$ cat src/rtl/sweeper_pkg.sv
// Shared types and width helpers for the truth-table sweeper.
package sweeper_pkg;

  typedef enum logic [1:0] {IDLE, DRIVE, DONE} state_t;

  // Bits needed to hold values 0..max_val, never less than one.
  function automatic int cnt_width(input int max_val);
    return (max_val < 1) ? 1 : $clog2(max_val + 1);
  endfunction

endpackage

$ cat src/rtl/sweep_hold_timer.sv
// Hold-window counter: counts 0..HOLD_CYC-1 and wraps, o_tc high on the last count.
module sweep_hold_timer #(
  parameter int HOLD_CYC = 10,
  parameter int CNT_W    = 4
) (
  input  logic clk,
  input  logic rst,
  input  logic i_clr,
  output logic o_tc
);

  localparam logic [CNT_W-1:0] LAST_CNT = CNT_W'(HOLD_CYC - 1);

  logic [CNT_W-1:0] r_cnt;

  always_ff @(posedge clk) begin
    if (rst || i_clr) begin
      r_cnt <= '0;
    end else if (r_cnt == LAST_CNT) begin
      r_cnt <= '0;
    end else begin
      r_cnt <= r_cnt + 1'b1;
    end
  end

  assign o_tc = (r_cnt == LAST_CNT);

endmodule

$ cat src/rtl/truth_table_sweeper.sv
// Drives every input vector to a combinational block, samples it at the end of each hold window
// and packs the results into tt_bits. SWEEP_CHECK_EN adds expected-table comparison outputs.
module truth_table_sweeper
  import sweeper_pkg::*;
#(
  parameter int N_IN     = 3,
  parameter int N_OUT    = 1,
  parameter int HOLD_CYC = 10
) (
  input  logic                        clk,
  input  logic                        rst,
  input  logic                        start,
  input  logic                        abort,
  output logic [N_IN-1:0]             stim,
  input  logic [N_OUT-1:0]            dut_out,
  output logic                        busy,
  output logic                        done,
  output logic [(2**N_IN)*N_OUT-1:0]  tt_bits,
  output logic [N_IN-1:0]             vec_idx
`ifdef SWEEP_CHECK_EN
  ,
  input  logic [(2**N_IN)*N_OUT-1:0]  expected_tt,
  output logic [N_IN:0]               mismatch_cnt,
  output logic                        pass
`endif
);

  localparam int NUM_VEC = 1 << N_IN;
  localparam int HOLD_W  = cnt_width(HOLD_CYC);
  localparam logic [N_IN-1:0] LAST_IDX = N_IN'(NUM_VEC - 1);

  state_t                         r_state;
  logic [N_IN-1:0]                r_stim;
  logic [N_IN-1:0]                r_vec_idx;
  logic                           r_busy;
  logic                           r_done;
  logic [(2**N_IN)*N_OUT-1:0]     r_tt;
  logic                           w_tc;
  logic                           w_timer_clr;
`ifdef SWEEP_CHECK_EN
  logic [N_IN:0]                  r_mism;
`endif

  // Timer only runs inside DRIVE, so it is already at zero when a sweep starts.
  assign w_timer_clr = (r_state != DRIVE) || abort;

  sweep_hold_timer #(
    .HOLD_CYC (HOLD_CYC),
    .CNT_W    (HOLD_W)
  ) u_hold_timer (
    .clk   (clk),
    .rst   (rst),
    .i_clr (w_timer_clr),
    .o_tc  (w_tc)
  );

  always_ff @(posedge clk) begin
    if (rst) begin
      r_state   <= IDLE;
      r_stim    <= '0;
      r_vec_idx <= '0;
      r_busy    <= 1'b0;
      r_done    <= 1'b0;
      r_tt      <= '0;
`ifdef SWEEP_CHECK_EN
      r_mism    <= '0;
`endif
    end else begin
      case (r_state)
        IDLE, DONE: begin
          if (start) begin
            r_state   <= DRIVE;
            r_stim    <= '0;
            r_vec_idx <= '0;
            r_busy    <= 1'b1;
            r_done    <= 1'b0;
            r_tt      <= '0;
`ifdef SWEEP_CHECK_EN
            r_mism    <= '0;
`endif
          end
        end
        DRIVE: begin
          if (abort) begin
            r_state   <= IDLE;
            r_stim    <= '0;
            r_vec_idx <= '0;
            r_busy    <= 1'b0;
            r_done    <= 1'b0;
            r_tt      <= '0;
`ifdef SWEEP_CHECK_EN
            r_mism    <= '0;
`endif
          end else if (w_tc) begin
            r_tt[r_vec_idx*N_OUT +: N_OUT] <= dut_out;
`ifdef SWEEP_CHECK_EN
            if ((expected_tt[r_vec_idx*N_OUT +: N_OUT] != dut_out) && (r_mism != '1)) begin
              r_mism <= r_mism + 1'b1;
            end
`endif
            if (r_vec_idx == LAST_IDX) begin
              r_state <= DONE;
              r_busy  <= 1'b0;
              r_done  <= 1'b1;
            end else begin
              r_vec_idx <= r_vec_idx + 1'b1;
              r_stim    <= r_vec_idx + 1'b1;
            end
          end
        end
        default: r_state <= IDLE;
      endcase
    end
  end

  assign stim    = r_stim;
  assign vec_idx = r_vec_idx;
  assign busy    = r_busy;
  assign done    = r_done;
  assign tt_bits = r_tt;
`ifdef SWEEP_CHECK_EN
  assign mismatch_cnt = r_mism;
  assign pass         = r_done && (r_mism == '0);
`endif

endmodule

$ cat config.mk
export PLATFORM = asap7
export DESIGN_NAME = truth_table_sweeper
export DESIGN_NICKNAME = d
export VERILOG_FILES = /design/src/rtl/sweeper_pkg.sv /design/src/rtl/sweep_hold_timer.sv /design/src/rtl/truth_table_sweeper.sv
export SDC_FILE = /design/constraint.sdc
export NUM_CORES = 1
export LEC_CHECK = 0
export ABC_AREA = 1
export ABC_CLOCK_PERIOD_IN_PS = 410
export BUFFER_PORTS_ARGS = -buffer_cell BUFx2_ASAP7_75t_R
export CORE_UTILIZATION = 40
export CORNER = WC
export CTS_CLUSTER_SIZE = 8
export DETAILED_ROUTE_END_ITERATION = 7
export GPL_TIMING_DRIVEN = 0
export REMOVE_ABC_BUFFERS = 1
export SETUP_SLACK_MARGIN = 30.0
export SYNTH_ARGS = -nofsm -noshare
export SYNTH_HDL_FRONTEND = slang
export SYNTH_SLANG_ARGS = --single-unit
$ cat constraint.sdc
# times in ps, capacitances in fF
create_clock -name clk -period 410 [get_ports clk]
set_input_delay 102.5 -clock clk [delete_from_list [all_inputs] [get_ports clk]]
set_output_delay 102.5 -clock clk [all_outputs]
set_load 1 [all_outputs]
# Yosys cells after proc, flatten, opt, wreduce, memory -nomap -nowiden
# Cells that the tools add are included.
[word_totals]
reg_bits = 19
input_bits = 5
output_inout_bits = 16
word_cells = 57
[classes]
n_lt_le_gt_ge = 2
reduce_logical = 11
add_sub_neg = 2
n_eq_ne = 9
mux = 27
[ops]
columns = ["cell", "count"]
rows = [
  ["$mux W8", 3],
  ["$pmux W8 S2", 1],
  ["$mux W3", 4],
  ["$mux W1", 9],
  ["$bwmux W8", 1],
  ["$mux W2", 4],
  ["$reduce_and A4 Y1", 2],
  ["$ne A3 B3 Y1 const B", 2],
  ["$pmux W3 S2", 1],
  ["$reduce_and A3 Y1", 2],
  ["$add A4 B1 Y4 const B", 1],
  ["$eq A4 B4 Y1 const B", 1],
  ["$lt A3 B4 Y1 const B", 1],
  ["$pmux W1 S2", 2],
  ["$pmux W2 S2", 1],
  ["$reduce_or A2 Y1", 2],
  ["$add A3 B1 Y3 const B", 1],
  ["$demux W1 S3", 1],
  ["$eq A3 B3 Y1 const B", 1],
  ["$ge A3 B1 Y1 const B", 1],
  ["$ne A3 B2 Y1 const B", 1],
  ["$eq A2 B1 Y1 const B", 1],
  ["$eq A2 B2 Y1 const B", 1],
  ["$logic_not A2 Y1", 1],
  ["other kinds (5)", 6],
]

# Depth between registers and ports, before layout
# Gate-level depths: netlist of run 1.
[logic_depth]
ltp_word = 8
depth_mapped = 7

# Modules after synthesis
# Synthesis of run 1 repeated with hierarchy kept, for this count alone.
[hier_totals]
hier_cells = 143
hier_area_um2 = 17.234
[by_module_without_submodules]
columns = ["mod", "area_each_um2", "cells_per_inst", "instances"]
rows = [
  ["truth_table_sweeper", 14.390, 121, 1],
  ["sweep_hold_timer", 2.843, 22, 1],
]

# Worst setup path after synthesis of run 1
# Ideal clock, no wire load.
[synth_path]
path_type = "register to register"
from = "register u_hold_timer.r_cnt[0]"
to = "register r_vec_idx[1], in the netlist vec_idx[1]"
path_stages_with_launch = 8
required_time_ps = 380.1
arrival_time_ps = 295.6
setup_slack_ps = 84.5
synth_period_minus_slack_ps = 325.5
cell_sequence = "DFFHQNx1 > INVx2 > NAND2x2 > NOR2x1 > OAI21x1 > BUFx6f > OAI21x1 > AOI21x1"
[synth_via]
elab_chain_cells = 3
[synth_lines]
columns = ["item", "line", "source"]
rows = [
  ["start, declared", "sweep_hold_timer.sv:14", "logic [CNT_W-1:0] r_cnt;"],
  ["start signal, assigned", "sweep_hold_timer.sv:22", "r_cnt <= r_cnt + 1'b1;"],
  ["$eq A4 B4 Y1", "sweep_hold_timer.sv:26", "assign o_tc = (r_cnt == LAST_CNT);"],
  ["$ne A3 B2 Y1 (no source line)", "n/a", ""],
  ["$reduce_and A4 Y1 (no source line)", "n/a", ""],
  ["end signal, assigned", "truth_table_sweeper.sv:106", "r_vec_idx <= r_vec_idx + 1'b1;"],
  ["end, declared", "truth_table_sweeper.sv:34", "logic [N_IN-1:0] r_vec_idx;"],
]
# Every way passes these cells.
# A chain may end at the register's enable or synchronous reset.

# Worst setup path after layout of run 1
[layout_path]
from = "register r_state[0]"
to = "register r_vec_idx[1], in the netlist vec_idx[1]"
[layout_via]
elab_chain_cells = 4
[layout_lines]
columns = ["item", "line", "source"]
rows = [
  ["start, declared", "truth_table_sweeper.sv:32", "state_t r_state;"],
  ["start signal, assigned", "truth_table_sweeper.sv:59", "r_state <= IDLE;"],
  ["start signal, assigned", "truth_table_sweeper.sv:72", "r_state <= DRIVE;"],
  ["start signal, assigned", "truth_table_sweeper.sv:85", "r_state <= IDLE;"],
  ["$eq A2 B2 Y1 or $logic_not A2 Y1 (tied branches)", "truth_table_sweeper.sv:69", "case (r_state)"],
  ["$reduce_or A2 Y1", "truth_table_sweeper.sv:69", ""],
  ["$ne A2 B2 Y1 (no source line) or $reduce_bool A2 Y1 (tied branches)", "n/a", ""],
  ["$reduce_and A4 Y1 (no source line)", "n/a", ""],
]
# Parallel ways exist; a longest one is shown, timed or not.

==> impl_metrics.py, run 1 <==
metrics = {
    "finish": {
        "finalInstanceArea_um2": 20.6,
        "utilization": 0.483,
        "diodes": 0,
        "drive_gt1_frac": 0.315,
        "syn_to_final_growth_pct": 16.2,
        "final_nets": 168,
    },
    "drt": {
        "drc_errors": 0,
        "drtIter0Drc": 19,
        "vias_per_cell": 5.51,
        "drtAntennaViolNets": 0,
        "wl_per_cell_um": 1.32,
        "wl_um": 277,
        "wl_m3_um": 133,
        "vias": 1158,
        "m4_length_um": 15,
        "first_pass_iters": 2,
        "m2_length_um": 119,
    },
    "power": {
        "power_frac_seq": 0.531,
        "p_comb_frac": 0.214,
        "internal-power_uw": 58.0,
        "p_leak_uw": 0.245,
        "finalPower_uw": 84.9,
        "p_sw_uw": 26.6,
        "switching_share": 0.313,
        "clkPwrFrac": 0.255,
        "powerDensity_nw_per_um2": 4120,
        "vdd_drop_max_mv": 0.969,
    },
    "synth": {
        "yosysSeqAreaShare": 0.313,
        "ys.flop_type": "DFFHQNx1",
        "synth_top_area_cell": "DFFHQNx1",
        "ys_top_cells_by_area": "DFFHQNx1 31%, OAI21x1 11%, AOI21x1 9.9%",
        "netlist_area_um2": 17.7,
        "synth_cell_types": 23,
        "yosysWarnings": 1,
        "syn_inst": 141,
        "async_flop_share": 0,
        "netlist_top_cells_count": "19 x DFFHQNx1, 19 x NOR2x1, 16 x INVx1, 16 x OAI21x1, 15 x AOI21x1",
        "synth_top_cell_area_share": 0.313,
        "yosys_register_bits": 19,
        "syn_area_per_cell_um2": 0.126,
    },
    "setup_path": {
        "end_kind": "flop",
        "worstSetupPathType": "flop to flop",
        "critPathTopFamily": "flip-flops",
        "crit_arrival_ps": 410,
        "slowest_stage": "DFFHQNx2",
        "worst-path-max-fanout": 13,
        "path_cells": "NOR2x2 > NAND2x2 > OAI21x1 > BUFx6f > OAI21x1 > AOI21x1",
        "crit_buf_inv": 1,
        "critPathMaxStageDelay_ps": 130,
        "start_kind": "flop",
        "crit_required_ps": 456,
        "cp_common_cell": "OAI21x1",
    },
    "flow_run": {
        "drv_cap": 0,
    },
    "global_routing": {
        "grt.overflow.total": 0,
        "grt_first_pass_wirelength_um": 496,
        "grt_pass1_vias": 1126,
        "grt_use_total": 0.0505,
        "grt_max_degree": 15,
    },
    "timing": {
        "max_freq_ghz": 2.75,
        "slew_violations": 0,
        "slew-limit-headroom": 0.494,
        "finalCritPeriodShare": 0.886,
        "hold_viol_final": 0,
        "tightest_slew_ps": 162,
        "period_needed_ps": 363,
        "clock_skew_ps": 6.37,
        "setup_viol": 0,
        "rsz0062_at_grt": "false",
    },
    "clock_network": {
        "clock-sinks": 19,
        "cts_made_buffers": 3,
        "clock_path_buffers": 2,
        "clock-root-buffer": "BUFx2",
        "clk_pin_slew_ps": 55,
        "htreeDepth": 1,
        "insertion_delay_ps": 69,
        "tritoncts": "built",
    },
    "worst_hold_path": {
        "hold_path_class": "input port to flop",
    },
    "place": {
        "io_buffers": 20,
        "gp_congestion": 0.479,
        "dp_hpwl_um": 210,
        "dpl_cell_area_um2": 19.6,
    },
    "floorplan": {
        "coreArea_um2": 42.7,
        "die_h_um": 8.66,
        "die_area_um2": 74.9,
        "start_util": 0.415,
        "num_rows": 24,
        "die_w_um": 8.66,
        "boundaryPins": 21,
    },
    "run_status": {
        "status": "finished, final reports clean",
    },
}
[cell type report]
cell class              instances  area (um2)
fillers                       232        22.1
repair buffers                 27        2.13
multi-input cells              91        10.2
inverters                      21        1.01
clock buffers                   4       0.292
well taps                      48        1.40
flip-flops and latches         19        5.55
[path summary, 6_finish.rpt]
check	endpoint	from	depth (start not counted)	slack, ps
max	vec_idx[1]	r_state[0]	6	47
min	busy	start	3	75
max reg2reg	vec_idx[1]	r_state[0]	6	47
min reg2reg	tt_bits[5]	tt_bits[5]	3	93
[state kept, by name, indices dropped and copies added, names as in the netlist]
register and count:
done 1, r_state 2, busy 1, u_hold_timer.r_cnt 4, tt_bits 8, vec_idx 3
[placed cells by master (no fill, tap or decap), types with 2 or more instances in the layout]
cell type	instances
OAI21x1	16
NOR2x2	2
AND3x1	7
AND2x2	2
INVx2	4
OA21x2	3
NAND3x1	10
DFFHQNx1	18
XOR2x2	2
NAND2x2	4
NAND2x1	6
NOR2x1	19
BUFx6f	2
AOI21x1	15
BUFx2	28
INVx1	16
[metal layers]
layer  track usage  share of wire  vias to the layer above
M7               0              0                        -
M6               0              0                        0
M5          0.0177          0.032                        0
M4          0.0136          0.054                       17
M3          0.0965           0.48                       36
M2           0.117           0.43                      616
M1               -              -                      489
[worst register-to-register path, stage delays in order, from the launching register on]
cell and delay [ps]:
DFFHQNx2 130, NOR2x2 35, NAND2x2 48, OAI21x1 45
BUFx6f 44, OAI21x1 20, AOI21x1 19
[repair_timing]
| action | in CTS | in global routing |
|---|---|---|
| resized for setup | 1 | 0 |
| pin swaps | 2 | 0 |
| hold buffers | 0 | 0 |
| hold endpoints to repair | 0 | 0 |
| endpoints found under the setup margin | 16 | 4 |
| setup buffers | 4 | 3 |
[logic make-up after synthesis]
kind of cell	count (synthesis)	share of synthesized area
xor+xnor	2	0.0181
flops	19	0.313
simple gates	54	0.332
buf+inv	31	0.111
compound gates	35	0.226
[through the flow]
| step | setup TNS [ps] | setup WS (ps) | hold WS, ps | instances |
|---|---|---|---|---|
| finish | 0 | 46.5 | 75.5 | 210 |
| detailed placement | -79.1 | -18.5 | 93.3 | 199 |
| global placement | -64.4 | -16.7 | 92.7 | 199 |
| CTS | 0 | 34.3 | 75.1 | 207 |
| floorplan | 0 | 18.8 | 93.8 | 131 |
| global route | 0 | 30.3 | 74.9 | 210 |
[power groups by stage]
stage	clock (uW)	combinational (uW)	sequential [uW]
2_1_floorplan	0	12.6	46.9
3_3_place_gp	0	15.9	46.9
3_5_place_dp	0	15.9	47.0
4_1_cts	21.9	18.1	45.1
5_1_grt	23.1	19.3	45.2
6_report	21.6	18.2	45.1
No activity file was read; power rests on OpenSTA's default activity.
==> run 2: changes to the inputs <==
--- a/config.mk
+++ b/config.mk
@@ -13,6 +13,7 @@
 export CTS_CLUSTER_SIZE = 8
 export DETAILED_ROUTE_END_ITERATION = 7
 export GPL_TIMING_DRIVEN = 0
+export PLACE_DENSITY = 0.67
 export REMOVE_ABC_BUFFERS = 1
 export SETUP_SLACK_MARGIN = 30.0
 export SYNTH_ARGS = -nofsm -noshare
==> impl_metrics.py, run 2 (same netlist as run 1, synthesis figures left out) <==
metrics = {
    "run_status": {
        "status": "finished, final reports clean",
    },
    "floorplan": {
        "boundaryPins": 21,
        "start_util": 0.415,
        "die_area_um2": 74.9,
        "coreArea_um2": 42.7,
        "die_h_um": 8.66,
        "num_rows": 24,
        "die_w_um": 8.66,
    },
    "global_routing": {
        "busiest_layer": "M3",
        "grt_use_total": 0.0482,
        "grt_first_pass_wirelength_um": 477,
        "use_m2": 0.0994,
        "use_m4": 0.0152,
        "grt_pass1_vias": 1148,
        "grt.overflow.total": 0,
        "grt_max_degree": 15,
        "gr-usage-m3": 0.106,
    },
    "drt": {
        "vias_per_cell": 5.23,
        "drtIter0Drc": 15,
        "first_pass_iters": 2,
        "wl_um": 270,
        "drtAntennaViolNets": 0,
        "vias": 1115,
        "wl_per_cell_um": 1.27,
        "drc_errors": 0,
    },
    "timing": {
        "max_freq_ghz": 2.77,
        "tightest_slew_ps": 165,
        "slew-limit-headroom": 0.486,
        "rsz0062_at_grt": "false",
        "hold_viol_final": 0,
        "finalCritPeriodShare": 0.880,
        "clock_skew_ps": 7.43,
        "finalSetupTns_ps": 0,
        "setup_viol": 0,
        "slew_violations": 0,
        "period_needed_ps": 361,
    },
    "clock_network": {
        "clock_path_buffers": 2,
        "tritoncts": "built",
        "insertion_delay_ps": 68,
        "cts_hold_buf": 0,
        "clk_pin_slew_ps": 52,
        "cts-resized-gates": 0,
        "cts_made_buffers": 3,
        "clock-root-buffer": "BUFx2",
        "clock-sinks": 19,
        "htreeDepth": 1,
    },
    "worst_hold_path": {
        "min_from": "start",
        "hold_depth": 3,
        "hold_end": "busy",
        "hold_path_class": "input port to flop",
    },
    "flow_run": {
        "drv_cap": 0,
    },
    "finish": {
        "mostFrequentLayoutCells": "30 x BUFx2, 19 x NOR2x1, 19 x DFFHQNx1",
        "syn_to_final_growth_pct": 17.8,
        "largest_reg_flops": 8,
        "finalInstanceArea_um2": 20.9,
        "final_nets": 171,
        "utilization": 0.489,
        "final_common_cell": "BUFx2",
        "drive_gt1_frac": 0.321,
        "diodes": 0,
    },
    "power": {
        "finalPower_uw": 85.0,
        "p_leak_uw": 0.250,
        "powerDensity_nw_per_um2": 4070,
        "vdd_drop_max_mv": 0.997,
    },
    "setup_path": {
        "end_kind": "primary output",
        "ff2ff_path_depth": 6,
        "crit_required_ps": 308,
        "crit_arrival_ps": 258,
        "r2r-start": "r_state[1]",
        "worst-path-max-fanout": 6,
        "slowest_stage": "DFFHQNx1",
        "critPathMaxStageDelay_ps": 109,
        "reg2reg_to": "r_state[1]",
        "worstSetupPathType": "flop to primary output",
        "path_cells": "INVx2 > BUFx2",
        "start_kind": "flop",
        "timing.reg2reg.setup_slack_ps": 50,
    },
    "place": {
        "dp_hpwl_um": 214,
        "io_buffers": 20,
        "dpl_cell_area_um2": 19.6,
        "gp_congestion": 0.481,
    },
}
run 2: cell count changes in the layout (fill, tap and decap cells not counted):
| cell | before | now |
|---|---|---|
| BUFx2 | 28 | 30 |
| BUFx6f | 2 | 3 |
| DFFHQNx1 | 18 | 19 |
| DFFHQNx2 | 1 | 0 |
run 2: through the flow:
step / std cells / setup WS, ps / hold slack [ps]
after global routing: 213 / 36.9 / 78.7
after detailed placement: 199 / -16.9 / 93.8
after floorplan: 131 / 18.8 / 93.8
final: 213 / 49.1 / 81.4
after global placement: 199 / -10.8 / 92.5
after CTS: 210 / 33.9 / 79.4
run 2: per-layer routing:
layer	vias to the layer above	part of all wire	wire length, um
M7	-	0	0
M6	0	0	0
M5	0	0.026	7
M4	12	0.056	15
M3	37	0.51	139
M2	571	0.40	107
M1	495	-	-
run 2: how the worst max path moves through the flow:
stage          slack [ps]         end       start
4_1_cts                34     stim[1]  vec_idx[1]
6_report               49     stim[1]  vec_idx[1]
3_5_place_dp          -17  vec_idx[2]  r_state[0]
3_3_place_gp          -11  vec_idx[2]  r_state[0]
5_1_grt                37     stim[1]  vec_idx[1]
2_1_floorplan          19  vec_idx[2]  r_state[0]
run 2: report_power, final:
| part | internal [uW] | switching, uW |
|---|---|---|
| Combinational | 7.19 | 12.3 |
| Clock | 7.74 | 13.0 |
| Sequential | 44.0 | 0.656 |
run 2: timing repair:
action | 4_1_cts | 5_1_grt
setup buffers | 7 | 3
pin swaps | 2 | 0
setup endpoints to repair | 16 | 4
run 2: worst max-delay path, delay by kind of cell, from the launching register on:
| kind | cells | cell delay, ps |
|---|---|---|
| buf+inv | 2 | 81 |
| flops | 1 | 109 |
run 2: layout make-up:
class | instances | area, um2
well taps | 48 | 1.40
fillers | 236 | 21.8
clock buffers | 4 | 0.292
multi-input cells | 91 | 10.2
repair buffers | 30 | 2.42
flip-flops and latches | 19 | 5.54
inverters | 21 | 1.01
==> run 3: changes to the inputs <==
--- a/config.mk
+++ b/config.mk
@@ -8,6 +8,7 @@
 export ABC_AREA = 1
 export ABC_CLOCK_PERIOD_IN_PS = 410
 export BUFFER_PORTS_ARGS = -buffer_cell BUFx2_ASAP7_75t_R
+export CORE_ASPECT_RATIO = 0.9
 export CORE_UTILIZATION = 40
 export CORNER = WC
 export CTS_CLUSTER_SIZE = 8
==> impl_metrics.py, run 3 (same netlist as run 1, synthesis figures left out) <==
metrics = {
    "flow_run": {
        "drv_cap": 0,
    },
    "finish": {
        "drive_gt1_frac": 0.329,
        "largest_reg_flops": 8,
        "mostFrequentLayoutCells": "30 x BUFx2, 19 x NOR2x1, 19 x DFFHQNx1",
        "n_fill_cell": 235,
        "syn_to_final_growth_pct": 18.1,
        "final_common_cell": "BUFx2",
        "utilization": 0.484,
        "final_nets": 173,
        "fin_cells": 213,
        "diodes": 0,
    },
    "setup_path": {
        "worst-path-max-fanout": 7,
        "start_kind": "flop",
        "crit_required_ps": 308,
        "crit_arrival_ps": 266,
        "critPathTopFamily": "flip-flops",
        "slowest_stage": "DFFHQNx1",
        "end_kind": "primary output",
        "path_cells": "INVx3 > BUFx2",
        "worstSetupPathType": "flop to primary output",
        "crit_buf_inv": 2,
        "timing.reg2reg.setup_slack_ps": 55,
        "critPathMaxStageDelay_ps": 117,
    },
    "timing": {
        "tightest_slew_ps": 164,
        "max_freq_ghz": 2.71,
        "slew-limit-headroom": 0.488,
        "finalSetupTns_ps": 0,
        "period_needed_ps": 369,
        "finalCritPeriodShare": 0.900,
        "rsz0062_at_grt": "false",
        "slew_violations": 0,
        "clock_skew_ps": 6.49,
        "setup_viol": 0,
        "hold_viol_final": 0,
    },
    "clock_network": {
        "insertion_delay_ps": 69,
        "clock-sinks": 19,
        "clock_path_buffers": 2,
        "clock-root-buffer": "BUFx2",
        "cts_hold_buf": 0,
        "htreeDepth": 1,
        "clk_pin_slew_ps": 50,
        "cts_made_buffers": 3,
        "cts-resized-gates": 0,
        "tritoncts": "built",
    },
    "drt": {
        "wl_per_cell_um": 1.37,
        "vias": 1204,
        "vias_per_cell": 5.65,
        "drtIter0Drc": 12,
        "drtAntennaViolNets": 0,
        "drc_errors": 0,
        "first_pass_iters": 3,
        "wl_um": 292,
    },
    "floorplan": {
        "die_h_um": 8.32,
        "coreArea_um2": 43.3,
        "die_area_um2": 75.0,
        "start_util": 0.410,
        "boundaryPins": 21,
        "num_rows": 23,
        "die_w_um": 9.02,
    },
    "run_status": {
        "status": "finished, final reports clean",
    },
    "place": {
        "io_buffers": 20,
        "dp_hpwl_um": 224,
        "place_inst": 197,
        "gp_congestion": 0.458,
    },
    "power": {
        "p_leak_uw": 0.251,
        "clkPwrFrac": 0.246,
        "vdd_drop_max_mv": 1.24,
        "power_frac_seq": 0.522,
        "p_comb_frac": 0.232,
        "p_sw_uw": 26.5,
        "internal-power_uw": 59.2,
        "powerDensity_nw_per_um2": 4110,
        "switching_share": 0.309,
    },
    "global_routing": {
        "grt_max_degree": 15,
        "grt_use_total": 0.0519,
        "grt_pass1_vias": 1181,
        "grt.overflow.total": 0,
        "grt_first_pass_wirelength_um": 491,
    },
    "worst_hold_path": {
        "hold_path_class": "input port to flop",
    },
}
run 3: changes by cell type in the layout (fill, tap and decap cells not counted), sizes merged:
| cell | change |
|---|---|
| BUF | +2 |
run 3: layout make-up:
| cell class | count | area (um2) | area share |
|---|---|---|---|
| Tap cell | 46 | 1.34 | 0.0641 |
| Timing Repair Buffer | 32 | 2.54 | 0.121 |
| Sequential cell | 19 | 5.54 | 0.265 |
| Inverter | 21 | 1.01 | 0.0481 |
| Multi-Input combinational cell | 91 | 10.2 | 0.488 |
| Clock buffer | 4 | 0.292 | 0.0139 |
run 3: per-stage QoR:
step / power, uW / hold slack, ps / instance area (um2) / setup slack [ps]
floorplan: 59.5 / 93.8 / 16.8 / 18.8
global placement: 62.7 / 92.5 / 19.6 / -11.7
detailed placement: 62.9 / 93.9 / 19.6 / -16.9
CTS: 86.7 / 76.2 / 20.7 / 32.9
global route: 88.7 / 77.8 / 20.9 / 32.1
finish: 86.0 / 77.6 / 20.9 / 41.1
run 3: repair_timing:
item | CTS | global route
hold endpoints to repair | 0 | 0
cloned | 0 | 0
pin swaps | 2 | 0
setup endpoints to repair | 16 | 4
setup buffers | 9 | 3
run 3: metal layers:
layer	wire length, um	track usage	up-vias	share of wire
M7	0	0	-	0
M2	103	0.0969	639	0.35
M1	-	-	499	-
M5	11	0.0141	0	0.038
M3	152	0.115	48	0.52
M4	25	0.0249	18	0.086
M6	0	0	0	0
run 3: power groups by stage:
stage / Clock (uW) / Combinational (uW) / Sequential (uW)
2_1_floorplan: 0 / 12.6 / 46.9
3_3_place_gp: 0 / 15.7 / 46.9
3_5_place_dp: 0 / 15.9 / 47.0
4_1_cts: 21.9 / 19.9 / 44.8
5_1_grt: 22.9 / 21.0 / 44.9
6_report: 21.2 / 20.0 / 44.8
run 3: path summary, 6_finish.rpt:
path / startpoint / to / cells past startpoint
worst max-delay path: vec_idx[0] / vec_idx[0] / 2
worst min register to register: tt_bits[2] / tt_bits[2] / 3
worst min-delay path: start / busy / 3
worst max register to register: r_state[1] / tt_bits[7] / 7
run 3: worst register-to-register path, stage delays in order (launching register included):
cell and delay, ps:
DFFHQNx1 90, INVx2 33, NOR2x2 30, NAND2x2 62, OAI21x1 46, BUFx3 47
OAI21x1 22, AOI21x1 22
